<file path="config.mk">
export PLATFORM = asap7
export DESIGN_NAME = shift_ser_tx
export DESIGN_NICKNAME = d
export VERILOG_FILES = /design/src/rtl/shift_pkg.sv /design/src/rtl/shift_ser_tx.sv
export SDC_FILE = /design/constraint.sdc
export NUM_CORES = 1
export LEC_CHECK = 0
export BUFFER_PORTS_ARGS = -buffer_cell BUFx4_ASAP7_75t_R
export CORE_UTILIZATION = 51
export CORNER = BC
export CTS_BUF_LIST = BUFx2_ASAP7_75t_R
export DETAILED_ROUTE_END_ITERATION = 6
export PLACE_DENSITY_LB_ADDON = 0.12
export SLEW_MARGIN = 20
export SYNTH_ARGS = -nofsm -noshare
export SYNTH_HDL_FRONTEND = slang
export SYNTH_SLANG_ARGS = --single-unit
</file>
<file path="constraint.sdc">
# times in ps, capacitances in fF
create_clock -name i_clk -period 310 [get_ports i_clk]
set_input_delay 46.5 -clock i_clk [delete_from_list [all_inputs] [get_ports i_clk]]
set_output_delay 46.5 -clock i_clk [all_outputs]
set_load 2 [all_outputs]
</file>
<file path="src/rtl/shift_pkg.sv">
// Shared definitions for the shift register and its serialiser stage.
package shift_pkg;

  localparam int unsigned SHIFT_W = 16;

  localparam logic DIR_MSB_FIRST = 1'b0;
  localparam logic DIR_LSB_FIRST = 1'b1;

  typedef enum logic [1:0] {
    IDLE  = 2'd0,
    SHIFT = 2'd1,
    PAR   = 2'd2,
    DONE  = 2'd3
  } ser_state_t;

endpackage

</file>
<file path="src/rtl/shift_ser_tx.sv">
// Parallel-to-serial transmitter: accepts a word over valid/ready and
// emits it one bit per consumed beat, MSB- or LSB-first.
// Optional trailing even-parity bit when SHIFT_SER_TX_PARITY_EN is defined.
module shift_ser_tx
  import shift_pkg::*;
#(
  parameter int unsigned WIDTH = SHIFT_W,
  parameter int unsigned CNT_W = 7
) (
  input  logic             i_clk,
  input  logic             i_rst,
  input  logic             i_valid,
  output logic             o_ready,
  input  logic [WIDTH-1:0] i_data,
  input  logic             i_dir,
  output logic             o_sdata,
  output logic             o_sval,
  input  logic             i_sready,
  output logic             o_busy,
  output logic             o_done
);

  ser_state_t       state_q, state_nx;
  logic [WIDTH-1:0] shreg_q, shreg_nx;
  logic [CNT_W-1:0] cnt_q, cnt_nx;
  logic             dir_q, dir_nx;
`ifdef SHIFT_SER_TX_PARITY_EN
  logic             par_q, par_nx;
`endif

  logic ready_nx, sval_nx, busy_nx, done_nx, sdata_nx;

  // State and output registers; outputs are precomputed from next state.
  always_ff @(posedge i_clk or posedge i_rst) begin
    if (i_rst) begin
      state_q <= IDLE;
      shreg_q <= '0;
      cnt_q   <= '0;
      dir_q   <= DIR_MSB_FIRST;
`ifdef SHIFT_SER_TX_PARITY_EN
      par_q   <= 1'b0;
`endif
      o_ready <= 1'b0;
      o_sval  <= 1'b0;
      o_busy  <= 1'b0;
      o_done  <= 1'b0;
      o_sdata <= 1'b0;
    end else begin
      state_q <= state_nx;
      shreg_q <= shreg_nx;
      cnt_q   <= cnt_nx;
      dir_q   <= dir_nx;
`ifdef SHIFT_SER_TX_PARITY_EN
      par_q   <= par_nx;
`endif
      o_ready <= ready_nx;
      o_sval  <= sval_nx;
      o_busy  <= busy_nx;
      o_done  <= done_nx;
      o_sdata <= sdata_nx;
    end
  end

  // Next-state, datapath update and next output values.
  always_comb begin
    state_nx = state_q;
    shreg_nx = shreg_q;
    cnt_nx   = cnt_q;
    dir_nx   = dir_q;
`ifdef SHIFT_SER_TX_PARITY_EN
    par_nx   = par_q;
`endif
    ready_nx = 1'b0;
    sval_nx  = 1'b0;
    busy_nx  = 1'b0;
    done_nx  = 1'b0;
    sdata_nx = 1'b0;

    case (state_q)
      IDLE: begin
        if (i_valid && o_ready) begin
          shreg_nx = i_data;
          dir_nx   = i_dir;
          cnt_nx   = CNT_W'(WIDTH);
`ifdef SHIFT_SER_TX_PARITY_EN
          par_nx   = ^i_data;
`endif
          state_nx = SHIFT;
        end
      end
      SHIFT: begin
        if (o_sval && i_sready) begin
          shreg_nx = (dir_q == DIR_MSB_FIRST) ? (shreg_q << 1) : (shreg_q >> 1);
          cnt_nx   = cnt_q - CNT_W'(1);
          if (cnt_q == CNT_W'(1)) begin
`ifdef SHIFT_SER_TX_PARITY_EN
            state_nx = PAR;
`else
            state_nx = DONE;
`endif
          end
        end
      end
`ifdef SHIFT_SER_TX_PARITY_EN
      PAR: begin
        if (o_sval && i_sready) state_nx = DONE;
      end
`endif
      DONE:    state_nx = IDLE;
      default: state_nx = IDLE;
    endcase

    ready_nx = (state_nx == IDLE);
    busy_nx  = (state_nx != IDLE);
    done_nx  = (state_nx == DONE);
    if (state_nx == SHIFT) begin
      sval_nx  = 1'b1;
      sdata_nx = (dir_nx == DIR_MSB_FIRST) ? shreg_nx[WIDTH-1] : shreg_nx[0];
    end
`ifdef SHIFT_SER_TX_PARITY_EN
    if (state_nx == PAR) begin
      sval_nx  = 1'b1;
      sdata_nx = par_nx;
    end
`endif
  end

endmodule

</file>
======== Yosys cells after proc, flatten, opt, wreduce, memory -nomap -nowiden ========
Cells that the tools add are included.
Widths: inputs -> output; s select.
storage, ports and cells
  word-level logic and storage cells ...... 40
  flip-flop bits (word level) ............. 31
  input bits .............................. 21
  output and inout bits ................... 5
cells by class
  $add $sub $neg .......................... 1
  reductions and logical operators ........ 7
  mux-type cells .......................... 16
  equality and inequality tests ........... 6
operators by type and width
  kind                 count
  $mux 16              3
  $pmux 16 s2          1
  $mux 7               2
  $pmux 7 s2           1
  $eq 7x1->1 const B   1
  $sub 7x1->7 const B  1
  $mux 2               3
  $mux 1               5
  $eq 2x1->1 const B   2
  $logic_not 2->1      2
  $ne 2x2->1 const B   2
  $pmux 2 s2           1
  $reduce_bool 2->1    2
  $reduce_and 3->1     1
  $eq 2x2->1 const B   1
  $logic_and 1x1->1    2

======== Depth between registers and ports, before layout ========
Gate-level depths: netlist (run 1).
  depth after elaboration ................. 6
  gate-level depth with buffers ........... 6
  gate-level depth less buffers ........... 5

======== Worst setup path after synthesis (run 1) ========
OpenSTA, ideal clock, no wires.
  path type ............................... flip-flop to flip-flop
  from .................................... register, netlist name o_busy
  to ...................................... register o_sdata
  slack ................................... 122.8 ps
  data arrival time ....................... 172.4 ps
  setup time .............................. 14.8 ps
  buffers on the path ..................... 1
  cell stages (with the launch flop) ...... 7
  required time ........................... 295.2 ps
  clock period less this slack ............ 187.2 ps
  cells stage by stage .................... DFFASRHQNx1 INVx4 AND4x2 BUFx2 AO32x1 AO211x2 OA211x2
RTL lines
  item                    RTL line            RTL
  end signal: assignment  shift_ser_tx.sv:60  o_sdata <= sdata_nx;
  end: declaration        shift_ser_tx.sv:16  output logic o_sdata,

==> summary.txt, run 1 <==
fin crit period -> 227 ps
total congestion overflow -> 0
floorplan die area -> 74.3 µm²
run status -> completed
design internal power -> 430 µW
number of antenna diodes -> 0
TNS Setup -> 0 ps
count of mapped cells out of synthesis -> 147
global-route total usage across every layer -> 7.16%
type of the setup path with the least slack -> reg -> reg
initial DRC count -> 44
count of distinct cell types in the synthesized netlist -> 27
unrepaired setup endpoints after global routing -> no
DRT Pass-1 Iters -> 3
number of hold-slack violations in the final timing report -> 0
wire length of the first global-routing pass -> 681 µm
Clk network pwr share -> 10.8%
switching part of the total power -> 36.8%
number of sinks on the clock net -> 29
area added between synthesis and finish -> 23.5%
total detailed-routing wirelength -> 411 µm
Max clock buf depth -> 2
Hold Path Stages -> 2
core region area -> 42.7 µm²
buffers added on ports -> 25
Reg2Reg Launch Point -> o_busy$_DFF_PP0_
IO Pins -> 26
Inserted Clock Buffers -> 5
ANT nets after route -> 0
Pwr Density -> 24700 mW/mm²
Filler Cells Inserted -> 215
Layout Nets -> 222
Sw Pwr -> 251 µW
Flop pwr share -> 40.6%
GPL Wtd Cong -> 0.484
proportion of synthesized chip area in sequential cells -> 49.2%
worst-skew pair later-pin latency -> 36 ps
post-detailed-route wirelength per cell -> 1.65 µm
sequential cell area in the final layout -> 11.0 µm²
number of instances resized during post-cts repair -> 0
final setup violation count -> 0
fraction of final layout cells sized beyond drive strength 1 -> 36.8%
number of placement rows -> 24
final worst-path setup slack -> 83.3 ps
Multi-input gate area -> 9.43 µm²
post-detail-place hpwl -> 295 µm
highest achievable clock rate -> 4410 MHz
kind of capture point of the worst setup path -> flip-flop
Worst slew margin -> 45.0%
post-synthesis async set-or-reset flop share -> 100%
worst reg2reg endpoint -> o_sdata$_DFF_PP0_
Mean Syn Cell Area -> 0.152 µm²
vias per std cell -> 6.33
number of design rule violations left after detail routing -> 0
die span in x -> 8.62 µm
Hold Path Origin -> i_data[7]
Post-synth top flop -> DFFASRHQNx1_ASAP7_75t_R
share of the clock period used by the worst path -> 73.1%
Setup Fix Bufs, Post-CTS -> 0
cell area after synthesis -> 22.4 µm²
Worst Reg-to-Reg Cells -> 5
worst voltage drop across the vdd grid -> 4.22 mV
Worst Path Arrival -> 259 ps
maximum number of pins on one net before global-route repair -> 30
number of buffers inserted by hold repair at cts -> 0
hold path endpoint -> shreg_q[7]$_DFFE_PP0P_
origin of the worst setup path -> o_busy$_DFF_PP0_
number of max-capacitance violations reported -> 0
CTS HTree Levels -> 2
combinational share of power -> 48.6%
CTS tree -> done
routed via count -> 1576
startpoint type of the worst setup path -> flip-flop
count of pins over their slew limit -> 0
setup slack of the most critical reg-to-reg path -> 83 ps
critical path data required time -> 343 ps
effective utilization at floorplan -> 52.4%
Post-Place Worst Slack -> 86.4 ps
clock-pin slew on the worst setup and hold paths -> 20 ps
post-synthesis sequential element count -> 29
actual slew at the worst max-slew pin -> 176 ps
type of the worst min-delay path -> in -> reg
Post-Route Skew -> 2.89 ps
root buf cell -> BUFx2_ASAP7_75t_R
die outline height -> 8.62 µm
largest fanout of any net on the critical path -> 24
number of global-route vias before repair -> 1489
static leakage power -> 12.7 nW
number of synthesis warnings -> 1
[cell families after synthesis]
kind of cell,after synthesis,share of synthesized area [%]
xor gates and xnor gates,3,2.15
DFF,29,49.2
other,1,0.196
and+or+nand+nor,32,14.4
buffers and inverters,36,8.41
AOI/OAI and AO/OA,46,25.7
[routing by layer]
metal,up-vias,GRT usage (%),routed length (µm)
M4,21,2.23,36
M7,-,0,0
M5,0,3.08,19
M3,104,13.8,194
M6,0,0,0
M2,857,16.0,161
M1,594,-,-
[synth_stat cells (3+ instances only)]
cell type | number | area [µm²]
AO21x1_ASAP7_75t_R | 6 | 0.525
BUFx2_ASAP7_75t_R | 8 | 0.583
NAND2x1_ASAP7_75t_R | 15 | 1.31
AND2x2_ASAP7_75t_R | 6 | 0.525
DFFASRHQNx1_ASAP7_75t_R | 29 | 11.0
OA21x2_ASAP7_75t_R | 3 | 0.306
AND4x2_ASAP7_75t_R | 3 | 0.350
AO221x1_ASAP7_75t_R | 14 | 2.04
OA211x2_ASAP7_75t_R | 17 | 1.98
INVx1_ASAP7_75t_R | 25 | 1.09
[power groups by stage]
stage | Clock, mW | Combinational (mW) | Sequential, mW
after floorplan | 0 | 0.291 | 0.274
after global placement | 0 | 0.324 | 0.278
after detailed placement | 0 | 0.328 | 0.281
after CTS | 0.0742 | 0.330 | 0.277
after global routing | 0.0772 | 0.346 | 0.281
final | 0.0733 | 0.331 | 0.277
[through the flow]
stage	power, mW	hold slack (ps)	std cells	utilization [%]	area [µm²]
4_1_cts	0.681	29.6	249	64.7	27.6
3_3_place_gp	0.602	50.5	242	63.5	27.1
3_5_place_dp	0.609	51.6	242	63.5	27.1
5_1_grt	0.703	28.6	249	64.7	27.6
6_report	0.681	30.0	249	64.7	27.6
2_1_floorplan	0.565	48.5	175	-	23.6
[cell type report]
cell class                 count  share of cell area (%)
tap                           48                    5.07
tie                           29                    4.59
sequential                    29                    39.8
clock buffer                   6                    1.58
timing repair buffer          27                    9.87
multi-input combinational     81                    34.2
inverter                      28                    4.70
clock inverter                 1                   0.211
[critical path, stage by stage, from the launching register on]
cell                     delay [ps]
DFFASRHQNx1_ASAP7_75t_R          53
INVx4_ASAP7_75t_R                12
AND4x2_ASAP7_75t_R               50
NOR2x1_ASAP7_75t_R               55
AO21x1_ASAP7_75t_R               30
OA211x2_ASAP7_75t_R              23
[worst max path at each step]
| stage | cells after the start | slack (ps) | to |
|---|---|---|---|
| 2_1_floorplan | 6 | 123 | o_sdata$_DFF_PP0_ |
| 3_3_place_gp | 5 | 89 | o_sdata$_DFF_PP0_ |
| 3_5_place_dp | 5 | 86 | o_sdata$_DFF_PP0_ |
| 4_1_cts | 5 | 85 | o_sdata$_DFF_PP0_ |
| 5_1_grt | 5 | 75 | o_sdata$_DFF_PP0_ |
| 6_report | 5 | 83 | o_sdata$_DFF_PP0_ |
[layout by cell type, fill, tap and decap left out, drive strengths merged, types with 2 or more instances in the layout]
cell type and n:
AND2 6, AND4 3, AO21 6, AO221 14
AO32 2, BUF 33, DFFASRHQN 29, INV 29
NAND2 15, NOR2 3, OA21 3, OA211 17
TIEHI 29, XNOR2 2
[flip-flops by register name, summed over array words and instances (netlist names)]
name and count:
cnt_q 7, o_busy 1, o_done 1, o_sval 1, shreg_q 16, o_sdata 1
dir_q 1, o_ready 1
(Power assumes the default switching activity.)
==> inputs of run 2 (changes only) <==
Clock period 310 ps to 220 ps, I/O delays scaled along.
==> run 2 against run 1 <==
Wire length up 2.2%. Highest routed layer unchanged. Critical path type unchanged. Register-to-register slack worse by 67 ps. Combinational power up 43%. Clock power up 41%. Setup slack worse by 67 ps. Largest cell class unchanged. Count of clock-buffer cells in the layout unchanged.
==> summary.txt, run 2 (synthesized netlist as in run 1, its figures left out) <==
run status -> completed
startpoint type of the worst setup path -> flip-flop
top flop regs -> shreg_q (16), cnt_q (7)
number of design rule violations left after detail routing -> 0 (unchanged)
worst slack on hold paths -> 17.0 ps (-13.0 ps)
number of hold-slack violations in the final timing report -> 0 (unchanged)
routed via count -> 1599 (+1.5%)
share of the clock period used by the worst path -> 92.4% (+19 points)
die outline height -> 8.62 µm (unchanged)
M4 demand-to-capacity share in global routing -> 2.94% (+0.71 points)
post-detail-place hpwl -> 316 µm (+7.2%)
static leakage power -> 13.0 nW (+2.4%)
global-route total usage across every layer -> 7.48% (+0.32 points)
number of max-capacitance violations reported -> 0 (unchanged)
Setup Fix Bufs, Post-CTS -> 0 (unchanged)
ANT nets after route -> 0 (unchanged)
number of instances resized during post-cts repair -> 0 (unchanged)
worst voltage drop across the vdd grid -> 5.68 mV (+35%)
fin crit period -> 203 ps (-23.4 ps)
root buf cell -> BUFx2_ASAP7_75t_R
maximum number of pins on one net before global-route repair -> 27 (-10%)
highest achievable clock rate -> 4920 MHz (+12%)
commonest non-fill, non-tap cells in the layout -> DFFASRHQNx1_ASAP7_75t_R, TIEHIx1_ASAP7_75t_R, INVx1_ASAP7_75t_R, BUFx4_ASAP7_75t_R, OA211x2_ASAP7_75t_R
number of buffers inserted by hold repair at cts -> 0 (unchanged)
initial DRC count -> 34 (-23%)
unrepaired setup endpoints after global routing -> no
type of the worst min-delay path -> in -> reg
Reg with most FFs -> shreg_q
GPL Wtd Cong -> 0.511 (+5.5%)
actual slew at the worst max-slew pin -> 86.5 ps (-89.4 ps)
Layout Nets -> 225 (+1.4%)
Post-Route Skew -> 2.35 ps (-0.542 ps)
CTS HTree Levels -> 2 (unchanged)
count of pins over their slew limit -> 0 (unchanged)
Inserted Clock Buffers -> 5 (unchanged)
sequential cell area in the final layout -> 11.0 µm² (unchanged)
number of sinks on the clock net -> 29 (unchanged)
final setup violation count -> 0 (unchanged)
DRT Pass-1 Iters -> 4 (+1)
Pwr Density -> 34700 mW/mm² (+41%)
IO Pins -> 26 (unchanged)
TNS Setup -> 0 ps (unchanged)
effective utilization at floorplan -> 52.4% (unchanged)
Multi-input gate area -> 9.43 µm² (unchanged)
GR Layer Usage M3 -> 15.1% (+1.2 points)
fraction of final layout cells sized beyond drive strength 1 -> 37.7% (+0.93 points)
Filler Cells Inserted -> 224 (+4.2%)
total congestion overflow -> 0 (unchanged)
GR Util M2 -> 15.9% (-0.084 points)
vias per std cell -> 6.35 (+0.25%)
floorplan die area -> 74.3 µm² (unchanged)
Max clock buf depth -> 2 (unchanged)
wire length of the first global-routing pass -> 718 µm (+5.4%)
number of placement rows -> 24 (unchanged)
worst-skew pair later-pin latency -> 36 ps (about the same)
most congested layer reported by global routing -> M2
critical path data required time -> 251 ps (-91 ps)
buffers added on ports -> 25 (unchanged)
largest fanout of any net on the critical path -> 15 (-38%)
Worst slew margin -> 73.0% (+28 points)
Worst Path Arrival -> 235 ps (-25 ps)
number of flip-flops in the largest register -> 16 (unchanged)
post-detailed-route wirelength per cell -> 1.67 µm (+0.97%)
number of global-route vias before repair -> 1530 (+2.8%)
type of the setup path with the least slack -> reg -> reg
kind of capture point of the worst setup path -> flip-flop
clock-pin slew on the worst setup and hold paths -> 19 ps (about the same)
die span in x -> 8.62 µm (unchanged)
CTS tree -> done
total detailed-routing wirelength -> 420 µm (+2.2%)
core region area -> 42.7 µm² (unchanged)
area added between synthesis and finish -> 25.0%
number of antenna diodes -> 0 (unchanged)
==> run 2: metal layers <==
metal  wire length [µm]  vias to the layer above
M1                    -                      600
M4                   39                       21
M5                   16                        0
M6                    0                        0
M7                    0                        -
M3                  216                      101
M2                  147                      877
==> run 2: power by group <==
part           switching, mW  internal, mW
logic                  0.221         0.253
clock network         0.0655        0.0378
registers             0.0705         0.320
==> run 2: layout make-up <==
cell class / count / share of cell area [%]
flip-flops and latches: 29 / 39.4
multi-input cells: 81 / 33.8
repair buffers: 30 / 10.9
well taps: 48 / 5.01
inverters: 28 / 4.65
tie cells: 29 / 4.54
clock buffers: 6 / 1.57
clock inverters: 1 / 0.209
==> run 2: critical path, cell delays in order, from the launching register on <==
cell and delay, ps:
DFFASRHQNx1_ASAP7_75t_R 53, INVx4_ASAP7_75t_R 11, AND4x2_ASAP7_75t_R 44, NOR2x1_ASAP7_75t_R 34, BUFx3_ASAP7_75t_R 29, AO221x1_ASAP7_75t_R 24
==> run 2: worst paths after layout <==
kind / cells after the start / start / to / slack, ps
max: 5 / o_busy$_DFF_PP0_ / shreg_q[5]$_DFFE_PP0P_ / 17
min: 2 / i_data[13] / shreg_q[13]$_DFFE_PP0P_ / 17
max reg2reg: 5 / o_busy$_DFF_PP0_ / shreg_q[5]$_DFFE_PP0P_ / 17
min reg2reg: 1 / o_done$_DFF_PP0_ / o_ready$_DFF_PP0_ / 51
max in group asynchronous: 3 / i_rst / shreg_q[3]$_DFFE_PP0P_ / 143
min in group asynchronous: 2 / i_rst / shreg_q[11]$_DFFE_PP0P_ / 19
==> run 2: through the flow <==
stage                     instance area [µm²]  setup slack [ps]  cells  util [%]  power [mW]
after floorplan                          23.6              32.8    175         -       0.796
after global placement                   27.4              26.6    245      64.3       0.857
after detailed placement                 27.4              22.9    245      64.3       0.867
after CTS                                27.9              19.9    252      65.4       0.969
after global routing                     27.9              13.0    252      65.4        1.00
final                                    27.9              16.8    252      65.4       0.968
==> inputs of run 3 (changes only) <==
Settings changed: CORE_UTILIZATION 51 to 59.
==> run 3 against run 2 <==
Global-route usage up 0.79 points. Clock power up 8%. Combinational power about the same. First-iteration DRC count up 150%. Die area down 11%. Via count up 3.3%. Sequential share of layout area up 0.14 points. Fmax down 0.69%.
==> summary.txt, run 3 (synthesized netlist as in run 1, its figures left out) <==
run status -> completed
post-detail-place hpwl -> 324 µm (+2.5%)
total congestion overflow -> 0 (unchanged)
vias per std cell -> 6.63 (+4.5%)
wire length of the first global-routing pass -> 698 µm (-2.8%)
post-route standard cell area excluding fillers -> 27.8 µm² (-0.37%)
floorplan die area -> 66.5 µm² (-11%)
unrepaired setup endpoints after global routing -> no
M4 demand-to-capacity share in global routing -> 2.85% (-0.091 points)
Inserted Clock Buffers -> 5 (unchanged)
core region area -> 36.2 µm² (-15%)
routed via count -> 1651 (+3.3%)
die span in x -> 8.15 µm (-5.4%)
Filler Cells Inserted -> 162 (-28%)
DRT Pass-1 Iters -> 4 (unchanged)
Worst slew margin -> 73.5% (+0.54 points)
initial DRC count -> 84 (+150%)
number of placement rows -> 22 (-8.3%)
GR Util M2 -> 17.6% (+1.7 points)
GPL Wtd Cong -> 0.495 (-3.1%)
Max stage delay cell, worst path -> DFFASRHQNx1_ASAP7_75t_R
list of cells traversed by the critical path -> INVx4, AND4x2, NOR2x1, BUFx3, AO221x1
CTS HTree Levels -> 2 (unchanged)
TNS Setup -> 0 ps (unchanged)
IO Pins -> 26 (unchanged)
Layout Nets -> 225 (unchanged)
final setup violation count -> 0 (unchanged)
type of the worst min-delay path -> in -> reg
number of sinks on the clock net -> 29 (unchanged)
top flop regs -> shreg_q (16), cnt_q (7)
startpoint type of the worst setup path -> flip-flop
largest fanout of any net on the critical path -> 15 (unchanged)
worst-skew pair later-pin latency -> 37 ps (about the same)
root buf cell -> BUFx2_ASAP7_75t_R
CTS tree -> done
Hold Path Origin -> i_data[13]
number of flip-flops in the largest register -> 16 (unchanged)
Max clock buf depth -> 2 (unchanged)
kind of capture point of the worst setup path -> flip-flop
stage delay of the slowest cell on the critical path -> 53 ps (about the same)
total detailed-routing wirelength -> 426 µm (+1.4%)
maximum number of pins on one net before global-route repair -> 28 (+3.7%)
Hold Path Stages -> 2 (unchanged)
number of antenna diodes -> 0 (unchanged)
placed inst area -> 27.3 µm² (-0.64%)
fin crit period -> 205 ps (+1.41 ps)
post-detailed-route wirelength per cell -> 1.71 µm (+2.7%)
number of max-capacitance violations reported -> 0 (unchanged)
Setup Fix Bufs, Post-CTS -> 0 (unchanged)
Post-Place Worst Slack -> 22.0 ps (-0.848 ps)
Multi-input gate area -> 9.43 µm² (unchanged)
die outline height -> 8.15 µm (-5.4%)
clock-pin slew on the worst setup and hold paths -> 21 ps (+2 ps)
number of hold-slack violations in the final timing report -> 0 (unchanged)
number of global-route vias before repair -> 1571 (+2.7%)
Post-Route Skew -> 3.07 ps (+0.717 ps)
post-placement cell count -> 241 (-1.6%)
critical path data required time -> 253 ps (about the same)
number of instances resized during post-cts repair -> 0 (unchanged)
area added between synthesis and finish -> 24.5%
GR Layer Usage M3 -> 17.1% (+2.1 points)
actual slew at the worst max-slew pin -> 84.8 ps (-1.73 ps)
share of the clock period used by the worst path -> 93.0% (+0.64 points)
effective utilization at floorplan -> 61.7% (+9.3 points)
Reg with most FFs -> shreg_q
type of the setup path with the least slack -> reg -> reg
highest achievable clock rate -> 4890 MHz (-0.69%)
sequential cell area in the final layout -> 11.0 µm² (unchanged)
Reg2Reg Launch Point -> o_busy$_DFF_PP0_
global-route total usage across every layer -> 8.27% (+0.79 points)
Pwr Density -> 35100 mW/mm² (+1.2%)
Util after Layout -> 76.8% (+11 points)
ANT nets after route -> 0 (unchanged)
static leakage power -> 12.9 nW (-0.41%)
number of design rule violations left after detail routing -> 0 (unchanged)
commonest non-fill, non-tap cells in the layout -> DFFASRHQNx1_ASAP7_75t_R, TIEHIx1_ASAP7_75t_R, INVx1_ASAP7_75t_R, BUFx4_ASAP7_75t_R, OA211x2_ASAP7_75t_R
origin of the worst setup path -> o_busy$_DFF_PP0_
worst voltage drop across the vdd grid -> 9.15 mV (+61%)
Worst Reg-to-Reg Cells -> 5 (unchanged)
Worst Path Arrival -> 237 ps (+3 ps)
number of buffers inserted by hold repair at cts -> 0 (unchanged)
most congested layer reported by global routing -> M2
final worst-path setup slack -> 15.4 ps (-1.41 ps)
count of pins over their slew limit -> 0 (unchanged)
worst slack on hold paths -> 15.5 ps (-1.47 ps)
total chip power -> 976 µW (+0.84%)
fraction of final layout cells sized beyond drive strength 1 -> 38.0% (+0.30 points)
buffers added on ports -> 25 (unchanged)
Layout Cells excl Fill -> 249 (-1.2%)
-- run 3: cell count changes in the layout (fill, tap and decap cells not counted) --
| cell | before | now |
|---|---|---|
| INVx3_ASAP7_75t_R | 0 | 1 |
| BUFx6f_ASAP7_75t_R | 1 | 0 |
| BUFx3_ASAP7_75t_R | 4 | 5 |
-- run 3: worst paths after layout --
kind / slack, ps / endpoint
worst min-delay path: 16 / shreg_q[13]$_DFFE_PP0P_
worst min register to register: 49 / o_ready$_DFF_PP0_
worst max-delay path: 15 / shreg_q[2]$_DFFE_PP0P_
worst max register to register: 15 / shreg_q[2]$_DFFE_PP0P_
min in group asynchronous: 16 / shreg_q[11]$_DFFE_PP0P_
max in group asynchronous: 145 / cnt_q[2]$_DFFE_PP0P_
-- run 3: per-layer routing --
metal / routed length [µm] / up-vias / share of wire (%)
M1: - / 601 / -
M2: 140 / 917 / 33
M3: 224 / 112 / 53
M4: 44 / 21 / 10
M5: 16 / 0 / 3.8
M6: 0 / 0 / 0
M7: 0 / - / 0
-- run 3: layout make-up --
type,count,area share [%]
flip-flops and latches,29,39.5
multi-input cells,81,33.9
repair buffers,30,10.7
inverters,28,4.66
well taps,44,4.61
tie cells,29,4.56
clock buffers,6,1.57
clock inverters,2,0.471
-- run 3: where the power goes --
group	switching, mW	internal [mW]
registers	0.0702	0.320
clock network	0.0705	0.0401
logic	0.222	0.253
-- run 3: worst max-delay path: cells and delay by family, from the launching register on --
family / cells / cell delay [ps]
buffers and inverters: 2 / 40
AND/OR/NAND/NOR: 2 / 82
AO/OA/AOI/OAI: 1 / 23
flip-flops: 1 / 53
